$ cat src/rtl/button_debounce_channel.sv
`default_nettype none
// ============================================================================
// Module      : button_debounce_channel
// Description : One button channel. The raw input is optionally inverted,
//               then passed through a synchroniser chain and a counter-based
//               stability filter. The channel produces a registered level,
//               press and release pulses, and an optional long-press pulse.
// Ports       : clk            - system clock, rising edge
//               rst            - synchronous reset, active-low
//               raw            - raw asynchronous button input
//               level          - debounced pressed state (1 = pressed)
//               press_pulse    - 1-cycle pulse when level goes 0->1
//               release_pulse  - 1-cycle pulse when level goes 1->0
//               long_pulse     - 1-cycle pulse once LONG_CYCLES into a hold
//               level_next     - combinational next value of level
// Revision    : 1.0 - initial release
// ============================================================================
module button_debounce_channel #(
  parameter int SYNC_STAGES   = 2,
  parameter int STABLE_CYCLES = 16,
  parameter int LONG_CYCLES   = 0,
  parameter int ACTIVE_LOW    = 0
) (
  input  logic clk,
  input  logic rst,
  input  logic raw,
  output logic level,
  output logic press_pulse,
  output logic release_pulse,
  output logic long_pulse,
  output logic level_next
);

  localparam int               CNT_W    = $clog2(STABLE_CYCLES + 1);
  localparam logic [CNT_W-1:0] CNT_LAST = CNT_W'(STABLE_CYCLES - 1);

  // Invert ahead of the synchroniser. As a result, the reset value of the
  // chain (all zeros) always means "not pressed", so releasing reset cannot
  // generate a spurious pulse.
  logic pressed_raw;
  assign pressed_raw = (ACTIVE_LOW != 0) ? ~raw : raw;

  logic [SYNC_STAGES-1:0] sync_q;
  logic                   sample;
  assign sample = sync_q[SYNC_STAGES-1];

  logic [CNT_W-1:0] cnt_q;
  logic [CNT_W-1:0] cnt_next;
  logic             flip;

  // Count consecutive samples that disagree with the current level. If a
  // sample agrees with the level, the run is broken and the count returns
  // to zero. The level flips on the sample that completes the run.
  always_comb begin
    cnt_next = '0;
    flip     = 1'b0;
    if (sample != level) begin
      if (cnt_q == CNT_LAST) begin
        flip = 1'b1;
      end else begin
        cnt_next = cnt_q + CNT_W'(1);
      end
    end
  end

  assign level_next = flip ? sample : level;

  always_ff @(posedge clk) begin
    if (!rst) begin
      sync_q        <= '0;
      cnt_q         <= '0;
      level         <= 1'b0;
      press_pulse   <= 1'b0;
      release_pulse <= 1'b0;
    end else begin
      sync_q        <= {sync_q[SYNC_STAGES-2:0], pressed_raw};
      cnt_q         <= cnt_next;
      level         <= level_next;
      press_pulse   <= flip & sample;
      release_pulse <= flip & ~sample;
    end
  end

  generate
    if (LONG_CYCLES > 0) begin : g_long
      localparam int            HW       = $clog2(LONG_CYCLES + 1);
      localparam logic [HW-1:0] HOLD_MAX = HW'(LONG_CYCLES);

      logic [HW-1:0] hold_q;
      logic [HW-1:0] hold_next;

      // Hold counter follows the next level. As a result, the cycle that
      // carries the press pulse already registers a hold count of 1.
      always_comb begin
        hold_next = '0;
        if (level_next) begin
          hold_next = (hold_q == HOLD_MAX) ? HOLD_MAX : hold_q + HW'(1);
        end
      end

      // Saturation at HOLD_MAX ensures one pulse per hold.
      always_ff @(posedge clk) begin
        if (!rst) begin
          hold_q     <= '0;
          long_pulse <= 1'b0;
        end else begin
          hold_q     <= hold_next;
          long_pulse <= (hold_q != HOLD_MAX) && (hold_next == HOLD_MAX);
        end
      end
    end else begin : g_no_long
      assign long_pulse = 1'b0;
    end
  endgenerate

endmodule
`default_nettype wire

$ cat src/rtl/multi_button_debouncer.sv
`default_nettype none
// ============================================================================
// Module      : multi_button_debouncer
// Description : Array of N_BUTTONS independent button debouncers. The module
//               also provides a registered "any button pressed" flag.
// Ports       : clk              - system clock, rising edge
//               rst              - synchronous reset, active-low
//               b_in             - raw asynchronous button inputs
//               b_level          - debounced pressed state (1 = pressed)
//               b_press_pulse    - 1-cycle pulse on level 0->1
//               b_release_pulse  - 1-cycle pulse on level 1->0
//               b_long_pulse     - 1-cycle pulse, LONG_CYCLES into a hold
//               b_any            - OR of b_level, aligned with the levels
// Revision    : 1.0 - initial release
// ============================================================================
module multi_button_debouncer #(
  parameter int N_BUTTONS     = 4,
  parameter int SYNC_STAGES   = 2,
  parameter int STABLE_CYCLES = 16,
  parameter int LONG_CYCLES   = 0,
  parameter int ACTIVE_LOW    = 0
) (
  input  logic                 clk,
  input  logic                 rst,
  input  logic [N_BUTTONS-1:0] b_in,
  output logic [N_BUTTONS-1:0] b_level,
  output logic [N_BUTTONS-1:0] b_press_pulse,
  output logic [N_BUTTONS-1:0] b_release_pulse,
  output logic [N_BUTTONS-1:0] b_long_pulse,
  output logic                 b_any
);

  logic [N_BUTTONS-1:0] level_next;

  generate
    for (genvar i = 0; i < N_BUTTONS; i++) begin : g_ch
      button_debounce_channel #(
        .SYNC_STAGES  (SYNC_STAGES),
        .STABLE_CYCLES(STABLE_CYCLES),
        .LONG_CYCLES  (LONG_CYCLES),
        .ACTIVE_LOW   (ACTIVE_LOW)
      ) u_ch (
        .clk          (clk),
        .rst          (rst),
        .raw          (b_in[i]),
        .level        (b_level[i]),
        .press_pulse  (b_press_pulse[i]),
        .release_pulse(b_release_pulse[i]),
        .long_pulse   (b_long_pulse[i]),
        .level_next   (level_next[i])
      );
    end
  endgenerate

  // b_any is built from the next levels. If it were built from the
  // registered levels, it would lag b_level by one cycle.
  always_ff @(posedge clk) begin
    if (!rst) begin
      b_any <= 1'b0;
    end else begin
      b_any <= |level_next;
    end
  end

endmodule
`default_nettype wire

$ cat config.mk
export PLATFORM = asap7
export DESIGN_NAME = multi_button_debouncer
export DESIGN_NICKNAME = d
export VERILOG_FILES = /design/src/rtl/button_debounce_channel.sv /design/src/rtl/multi_button_debouncer.sv
export SDC_FILE = /design/constraint.sdc
export NUM_CORES = 1
export LEC_CHECK = 0
export ABC_AREA = 1
export BUFFER_PORTS_ARGS = -buffer_cell BUFx3_ASAP7_75t_R
export CELL_PAD_IN_SITES_DETAIL_PLACEMENT = 1
export CELL_PAD_IN_SITES_GLOBAL_PLACEMENT = 1
export CORE_UTILIZATION = 41
export CORNER = WC
export DETAILED_ROUTE_END_ITERATION = 10
export PLACE_DENSITY = 0.74
export SYNTH_ARGS = -nofsm -noshare
export SYNTH_HDL_FRONTEND = slang
export SYNTH_SLANG_ARGS = --single-unit
$ cat constraint.sdc
# times in ps, capacitances in fF
create_clock -name clk -period 271 [get_ports clk]
set_clock_uncertainty 20 [all_clocks]
set_input_delay 27.1 -clock clk [delete_from_list [all_inputs] [get_ports clk]]
set_output_delay 27.1 -clock clk [all_outputs]
set_load 3 [all_outputs]
* After elaboration in Yosys (flattened, before gate mapping) *
Index checks and enable logic that the tools add are counted.

cells by class
  equality and inequality tests = 8
  muxes and demuxes = 12
  $add $sub $neg = 4
  bitwise operators = 17
  reduce and logical (&&, ||, !) cells = 5

operator list
  cell                   count
  $add A5 B1 Y5 const B  4
  $eq A5 B4 Y1 const B   4
  $mux W1                12
  $reduce_or A3 Y1       4
  $not A1 Y1             9
  $and A1 B1 Y1          8
  $ne A1 B1 Y1           4
  $reduce_or A4 Y1       1

storage, ports and cells
  bits in registers = 41
  logic and storage cells = 67
  output and inout bits = 17

* Logic depth before layout (Yosys ltp) *
Gate-level depths: netlist (run 1).

  depth in word-level cells = 5
  depth in mapped cells = 7
  mapped depth without buffers = 7

* Hierarchy *
A second synthesis (run 1) with hierarchy kept.

unflattened totals
  cells, all modules = 182
  area, all modules = 25.457 sq um

by module, submodules not included
  module                   times used  seq. area each (sq um)  area each (sq um)  cells an instance
  button_debounce_channel  4           2.916                   6.196              44
  multi_button_debouncer   1           0.292                   0.671              6

* Least setup slack after synthesis (run 1) *
No wires, ideal clock.

  path type = flip-flop to flip-flop
  start = register g_ch[0].u_ch.cnt_q[0]
  end = register g_ch[0].u_ch.cnt_q[1]
  path buffers = 0
  stages on the path, launching flop included = 6
  period minus slack after synthesis = 301.8 ps
  arrival = 252.1 ps
  path slack = -30.8 ps
  required time = 221.3 ps
  path through = DFFHQNx1 -> NOR2x2 -> NAND3x2 -> NAND2x1 -> AO21x2 -> NOR2x2

on the way
  word-level cells in the longest chain between the ends = 2
  elaborated cells on any way between the ends = 3

ends and longest elaborated chain
  element                                                                line                           text
  start: declaration                                                     button_debounce_channel.sv:47  logic [CNT_W-1:0] cnt_q;
  start signal: assignment                                               button_debounce_channel.sv:77  cnt_q <= cnt_next;
  parallel branches: the longest is 2 deep, another holds $add A5 B1 Y5  --

Parallel ways; which one is timed is not known.
A chain may end at the register's enable or synchronous reset.

* Worst setup path in the final report (run 1) *
  start = register g_ch[0].u_ch.level
  end = output b_level[0]

RTL lines
  element                   line                           text
  start: declaration        button_debounce_channel.sv:27  output logic level,
  start signal: assignment  button_debounce_channel.sv:78  level <= level_next;
  end: declaration          multi_button_debouncer.sv:26   output logic [N_BUTTONS-1:0] b_level,

No word-level cell between the ends.

==> results of run 1 <==
cell type report:
class / count / share of cell area [%]
Clock buffer: 8 / 2.46
Inverter: 34 / 4.97
Multi-Input combinational cell: 96 / 31.7
Sequential cell: 41 / 34.8
Tap cell: 58 / 4.93
Tie cell: 4 / 0.510
Timing Repair Buffer: 81 / 20.6
sequential cells by signal, summed over array words and instances, names as in the netlist:
| register | flops |
|---|---|
| b_any | 1 |
| g_ch.u_ch.cnt_q | 20 |
| g_ch.u_ch.level | 4 |
| g_ch.u_ch.press_pulse | 4 |
| g_ch.u_ch.release_pulse | 4 |
| g_ch.u_ch.sync_q | 8 |
what timing repair did:
item                       4_1_cts  5_1_grt
resized for setup               28        7
hold buffers                    14        0
hold endpoints to repair        28        0
setup buffers                   10        4
gates cloned                     0        0
setup endpoints to repair       33       43
pin swaps                       16       10
logic make-up (layout without fill, tap and decap cells):
logic type / after synthesis / in the layout / share of synthesized area [%]
compound gates: 13 / 13 / 5.74
xor+xnor: 6 / 6 / 3.81
other cells: 1 / 4 / 0.170
buf+inv: 53 / 123 / 12.2
simple gates: 77 / 77 / 31.5
flops: 41 / 41 / 46.6
worst paths after layout:
kind	end	slack, ps
setup / recovery	b_level[0]	-46
hold / removal	g_ch[2].u_ch.cnt_q[0]	9
setup reg to reg	g_ch[0].u_ch.cnt_q[1]	-37
hold reg to reg	g_ch[0].u_ch.sync_q[1]	48
where the power goes:
part           internal (mW)  switching, mW  total [mW]
Sequential             0.141        0.00129       0.143
Combinational        0.00650        0.00572      0.0126
Clock                 0.0418         0.0444      0.0862
metrics by stage:
step	hold slack, ps	setup WS [ps]	instance area (µm²)	power, mW	util [%]
after floorplan	16.7	-30.4	25.8	0.156	-
after detailed placement	40.7	-27.6	30.4	0.158	49.3
after CTS	7.15	-44.4	33.9	0.243	55.0
after global placement	40.6	-22.6	30.4	0.158	49.3
after global routing	7.70	-58.8	34.3	0.248	55.6
final	8.70	-46.0	34.3	0.242	55.6
cells in the final DEF, fill, tap and decap left out, types with 4 or more instances in the layout:
cell,Yosys,routed
AND2x4,0,5
BUFx3,1,29
NAND2x2,8,9
OAI21x1,8,8
NOR2x2,6,6
AND2x2,16,11
DFFHQNx1,41,41
TIELOx1,1,4
BUFx6f,1,10
NOR2x1,17,17
NAND2x1,7,6
XOR2x2,5,5
AND3x1,11,11
INVx2,2,6
INVx1,28,24
BUFx2,17,48
AND4x1,8,8
cell usage after synthesis (all sizes together):
cell,n
DFFHQN,41
INV,34
NOR2,23
BUF,19
AND2,16
NAND2,15
AND3,11
AND4,8
OAI21,8
XOR2,6
NOR3,3
OA21,2
AO21,1
AOI21,1
NAND3,1
OA211,1
TIELO,1
worst max-delay path: cells and delay by family (launching register included):
kind | cells | cell delay (ps)
buffers and inverters | 4 | 99
DFF | 1 | 92
layer usage:
metal / up-vias / global-route usage, % / wire length, µm
M1: 700 / - / -
M2: 820 / 10.1 / 150
M3: 33 / 11.7 / 198
M4: 12 / 1.94 / 17
M5: 0 / 2.03 / 10
M6: 0 / 0 / 0
M7: - / 0 / 0
==> impl_metrics.ini, run 1 <==
[status]
status = finished with violations
violations = setup timing

[drt]
vias_per_cell = 4.86
drtIter0Drc = 12
drc = 0
drt_wl_total_um = 377
wl_per_cell_um = 1.17
ant_nets = 0
dr.pass1.iters = 3
num_vias = 1565

[layout]
regArea_um2 = 12.0
insertedDiodeCount = 0
stdcell_count = 322
drive_above_1_share_pct = 53.0
num-nets-final = 269
num-fill-cells = 442
multi_input_area_um2 = 10.9
syn2layout_area_growth_pct = 33.7

[synthesis]
yosysWarningCount = 1
yosys_register_bits = 41
ys_seq_area_share_pct = 46.6
synthTopCellsByArea = DFFHQNx1 (47%), NOR2x1 (5.8%), AND2x2 (5.5%), BUFx2 (4.8%), INVx1 (4.8%)
netlist_area_um2 = 25.7
synth_cell_types = 25
synth.top_cell.area_share_pct = 46.6
yosysTopAreaCell = DFFHQNx1
syn_area_per_cell_um2 = 0.134
synthCells = 191

[floorplanning]
core_um2 = 61.7
dieArea_um2 = 98.2
ios = 23
fp-row-count = 29
die_width_um = 9.91
initial_core_util_pct = 41.6
die_h_um = 9.91

[worst_setup_path]
endpoint_kind = output port
critical_path.max_fanout = 2
arrival_ps = 270
r2r_start = g_ch[0].u_ch.level
worstSetupPathType = reg2out
critPathMostFrequentCell = BUFx3
ff2ff_path_depth = 7
crit_chain = BUFx3, INVx2, BUFx3, BUFx6f
max_stage_delay_ps = 92
cp_slowest_cell = DFFHQNx1
start_kind = flip-flop
required_ps = 224
cp-startpoint = g_ch[0].u_ch.level

[run]
cap_violations = 0

[clocking]
cts_tree = done
cts.sinks = 41
root_buffer = BUFx2
clock_path_buffers = 2
cts_buffers = 5
cts.clk_slew.worst_paths_ps = 59
htreeDepth = 2
worstSkewPairLatency_ps = 80

[timing]
layout_min_cycle_time_ps = 317
fin_crit_sh_pct = 117
max_slew_margin_pct = 74.2
timing.setup.tns_ps = -662
max_freq_mhz = 3150
slew_viol_final = 0
rsz0062_at_grt = yes
finalHoldViolations = 0
setup_viol = 33
setup_slack_ps = -46.0
tightest_slew_ps = 82.5

[global_routing]
grt.total_usage_pct = 5.32
overflow = 0
grt_max_degree = 13
grt_pass1_vias = 1685
grt_pass1_wl_um = 668

[worst_hold_path]
whs_path_depth = 4
hold_start = rst
hp-class = in2reg

[place]
port_buffers = 18
dp_hpwl_um = 282
placedCellCount = 288
place_congestion = 0.530

[pwr]
max-vdd-ir-drop_uv = 2100
powerDensity_mw_per_mm2 = 7040
power.leakage_nw = 528
Power figures use the tool's default switching activity.
==> inputs of run 2 (changes only) <==
--- a/config.mk
+++ b/config.mk
@@ -13,6 +13,8 @@
 export CORNER = WC
 export DETAILED_ROUTE_END_ITERATION = 10
 export PLACE_DENSITY = 0.74
+export SETUP_SLACK_MARGIN = 30.0
+export SKIP_CTS_REPAIR_TIMING = 1
 export SYNTH_ARGS = -nofsm -noshare
 export SYNTH_HDL_FRONTEND = slang
 export SYNTH_SLANG_ARGS = --single-unit
==> run 2 against run 1 <==
Compared with the run above: the flow still finishes with violations (setup timing); sequential power is essentially flat; core utilization down 0.57 points; combinational power about the same; sequential cell count unchanged; critical endpoint unchanged; largest cell class unchanged; largest power group unchanged.
==> impl_metrics.ini, run 2 (synthesized netlist as in run 1, its figures left out) <==
[floorplanning]
ios = 23
core_um2 = 61.7
initial_core_util_pct = 41.6
die_h_um = 9.91
fp-row-count = 29
die_width_um = 9.91
dieArea_um2 = 98.2

[global_routing]
grt_pass1_wl_um = 577
overflow = 0
grt_max_degree = 15
grt.total_usage_pct = 4.51
grt_pass1_vias = 1486

[timing]
layout_min_cycle_time_ps = 312
setup_slack_ps = -41.2
max_freq_mhz = 3200
finalHoldViolations = 0
tightest_slew_ps = 81.5
setup_viol = 33
max_slew_margin_pct = 74.5
slew_viol_final = 0
fin_crit_sh_pct = 115
rsz0062_at_grt = yes

[layout]
drive_above_1_share_pct = 52.7
reg_top3 = g_ch.u_ch.cnt_q: 20 flops, g_ch.u_ch.sync_q: 8 flops
insertedDiodeCount = 0
largest_register = g_ch.u_ch.cnt_q
layout_commonest_cell = BUFx2
num-nets-final = 266
layout_common_cells = BUFx2 (51), DFFHQNx1 (41), INVx1 (24)
syn2layout_area_growth_pct = 32.4
num-fill-cells = 446
regArea_um2 = 12.0
stdcell_count = 318
largest_reg_flops = 20
multi_input_area_um2 = 10.9

[place]
place_congestion = 0.509
dp_hpwl_um = 260
port_buffers = 18
place_worst_setup_slack_ps = -24.4
placedCellCount = 283

[pwr]
comb_power_share_pct = 5.7
powerDensity_mw_per_mm2 = 6480
sw_frac_of_total_pct = 22.3
max-vdd-ir-drop_uv = 1690
power.leakage_nw = 521
internal-power_mw = 0.171
p_clk_share_pct = 29.6
p_sw_mw = 0.0491
seqPwrFrac_pct = 64.8

[drt]
wl_m3_um = 186
drc = 0
wl_per_cell_um = 1.13
top_layer_used = M5
m2Wirelength_um = 141
dr_wl_m4_um = 17
drtIter0Drc = 16
ant_nets = 0
dr.pass1.iters = 2
vias_per_cell = 4.85
num_vias = 1541
drt_wl_total_um = 358

[clocking]
root_buffer = BUFx2
htreeDepth = 2
worstSkewPairLatency_ps = 77
cts_tree = done
cts.clk_slew.worst_paths_ps = 54
cts.sinks = 41
cts_buffers = 5
clock_path_buffers = 2

[worst_setup_path]
arrival_ps = 265
worstSetupPathType = reg2out
required_ps = 224
start_kind = flip-flop
endpoint_kind = output port
critical_path.max_fanout = 2
ff2ff_path_depth = 5

[status]
status = finished with violations
violations = setup timing

[run]
cap_violations = 0

[worst_hold_path]
whs_path_depth = 4
hp-class = in2reg
## run 2: cell types whose count changed in the layout (fill, tap and decap cells not counted), sizes merged
cell,previous run,this run
BUF,89,85
## run 2: final timing paths
check	from	to	slack (ps)
hold / removal	rst	b_any	9
hold reg to reg	g_ch[0].u_ch.sync_q[0]	g_ch[0].u_ch.sync_q[1]	46
setup reg to reg	g_ch[3].u_ch.level	g_ch[3].u_ch.cnt_q[3]	-38
setup / recovery	g_ch[0].u_ch.level	b_level[0]	-41
## run 2: final cells by class
cell class / instances / area share (%)
tap: 58 / 4.98
clock buffer: 7 / 1.63
multi-input combinational: 96 / 32.2
inverter: 34 / 5.06
sequential: 41 / 35.2
timing repair buffer: 78 / 20.4
tie: 4 / 0.515
## run 2: power by group through the flow
stage	Sequential, mW	Clock [mW]	Combinational (mW)
after floorplan	0.149	0	0.00703
after global placement	0.149	0	0.00950
after detailed placement	0.149	0	0.00962
after CTS	0.143	0.0666	0.00964
after global routing	0.143	0.0708	0.0132
final	0.143	0.0651	0.0125
## run 2: routing by layer
metal	global-route usage [%]	up-vias
M7	0	-
M6	0	0
M5	2.07	0
M4	1.74	13
M3	9.25	33
M2	8.95	801
M1	-	694
## run 2: stage by stage
stage / area [µm²] / TNS, ps / hold WS (ps) / power [mW] / util, %
final: 34.0 / -641 / 8.83 / 0.220 / 55.0
after global routing: 34.0 / -994 / 7.74 / 0.227 / 55.0
after CTS: 30.7 / -560 / -55.4 / 0.219 / 49.8
after detailed placement: 30.2 / -248 / 40.7 / 0.158 / 48.9
after global placement: 30.2 / -210 / 40.5 / 0.158 / 48.9
after floorplan: 25.9 / -257 / 16.7 / 0.156 / -
## run 2: worst max-delay path: stages, from the launching register on
cell and delay, ps:
DFFHQNx1 92, BUFx3 38, INVx3 12, BUFx6f 22, BUFx6f 23
==> inputs of run 3 (changes only) <==
--- a/config.mk
+++ b/config.mk
@@ -6,12 +6,12 @@
 export NUM_CORES = 1
 export LEC_CHECK = 0
 export ABC_AREA = 1
-export BUFFER_PORTS_ARGS = -buffer_cell BUFx3_ASAP7_75t_R
 export CELL_PAD_IN_SITES_DETAIL_PLACEMENT = 1
 export CELL_PAD_IN_SITES_GLOBAL_PLACEMENT = 1
-export CORE_UTILIZATION = 41
+export CORE_UTILIZATION = 44
 export CORNER = WC
 export DETAILED_ROUTE_END_ITERATION = 10
+export DONT_BUFFER_PORTS = 1
 export PLACE_DENSITY = 0.74
 export SETUP_SLACK_MARGIN = 30.0
 export SKIP_CTS_REPAIR_TIMING = 1
==> run 3 against run 2 <==
Compared with the run above: the run still ends with setup timing unresolved; count of clock-buffer cells in the layout rose by 1; combinational power shrank 7%; sequential share of layout area is 1.7 points higher; largest power group unchanged.
==> impl_metrics.ini, run 3 (synthesized netlist as in run 1, its figures left out) <==
[status]
status = finished with violations
violations = setup timing

[drt]
drtIter0Drc = 34
vias_per_cell = 5.13
drt_wl_total_um = 381
wl_per_cell_um = 1.27
ant_nets = 0
drc = 0
num_vias = 1540
dr.pass1.iters = 2

[layout]
fin_util_pct = 58.8
syn2layout_area_growth_pct = 26.4
multi_input_area_um2 = 10.8
layout_commonest_cell = BUFx2
largest_register = g_ch.u_ch.cnt_q
reg_top3 = g_ch.u_ch.cnt_q: 20 flops, g_ch.u_ch.sync_q: 8 flops
insertedDiodeCount = 0
largest_reg_flops = 20
layout_common_cells = BUFx2 (51), DFFHQNx1 (41), NOR2x1 (16), INVx1 (16), INVx2 (13)
num-fill-cells = 406
regArea_um2 = 12.0
num-nets-final = 251
drive_above_1_share_pct = 52.8

[pwr]
power.leakage_nw = 475
max-vdd-ir-drop_uv = 1970
powerDensity_mw_per_mm2 = 6760

[clocking]
cts.clk_slew.worst_paths_ps = 55
cts_tree = done
cts.sinks = 41
clock_path_buffers = 2
htreeDepth = 2
root_buffer = BUFx2
cts_buffers = 5
worstSkewPairLatency_ps = 78

[global_routing]
grt_max_degree = 23
overflow = 0
grt_util_m3_pct = 11.2
grt.total_usage_pct = 5.16
grt-busiest-layer = M3
globalRoutem2Util_pct = 8.94
grt_pass1_wl_um = 592
grtUsagem4_pct = 2.54
grt_pass1_vias = 1468

[timing]
layout_min_cycle_time_ps = 319
max_freq_mhz = 3130
tightest_slew_ps = 119
rsz0062_at_grt = yes
finalHoldViolations = 0
setup_slack_ps = -48.4
setup_viol = 34
max_slew_margin_pct = 62.7
slew_viol_final = 0
fin_crit_sh_pct = 118

[worst_setup_path]
r2r_slack_ps = -41
endpoint_kind = output port
arrival_ps = 272
worstSetupPathType = reg2out
critical_path.max_fanout = 2
ff2ff_path_depth = 7
required_ps = 224
start_kind = flip-flop

[worst_hold_path]
whs_path_depth = 3
hp-class = in2reg

[place]
port_buffers = 0
place_worst_setup_slack_ps = -27.2
place_congestion = 0.492
dp_hpwl_um = 284

[floorplanning]
initial_core_util_pct = 46.6
fp-row-count = 27
dieArea_um2 = 92.9
die_width_um = 9.64
core_um2 = 55.1
die_h_um = 9.64
ios = 23

[run]
cap_violations = 0
==> run 3: cell types whose count changed in the layout (fill, tap and decap cells not counted), sizes merged <==
cell	before	now
BUF	85	71
==> run 3: area by class of cell <==
cell class              count  area share [%]
multi-input cells          96            33.4
repair buffers             63            16.9
clock buffers               8            1.80
well taps                  54            4.86
tie cells                   4           0.540
flip-flops and latches     41            36.9
inverters                  34            5.67
==> run 3: power by group <==
group	switching, mW	internal [mW]
registers	0.00129	0.141
logic	0.00551	0.00570
clock network	0.0419	0.0231
==> run 3: path summary, 6_finish.rpt <==
check / start / to
hold reg to reg: g_ch[0].u_ch.sync_q[0] / g_ch[0].u_ch.sync_q[1]
setup / recovery: g_ch[0].u_ch.level / b_level[0]
hold / removal: rst / g_ch[1].u_ch.press_pulse
setup reg to reg: g_ch[0].u_ch.level / g_ch[0].u_ch.cnt_q[1]
==> run 3: metrics by stage <==
step                instances  hold slack [ps]  power, mW  cell area, µm²  TNS, ps
floorplan                 194             16.7      0.156            25.9     -257
global placement          261             15.2      0.155            28.4     -157
detailed placement        261             14.9      0.155            28.4     -282
CTS                       269            -81.3      0.216            29.0     -587
global route              300             13.8      0.225            32.4    -1025
finish                    300             17.9      0.219            32.4     -701
==> run 3: per-layer routing <==
metal  up-vias  wire, µm
M7           -         0
M6           0         0
M5           0        11
M4          16        21
M3          30       211
M2         829       135
M1         665         -
==> run 3: worst max-delay path, cell delays in order (launching register included) <==
cell and delay (ps):
DFFHQNx1 91, BUFx3 37, INVx2 14, BUFx3 27
BUFx6f 25
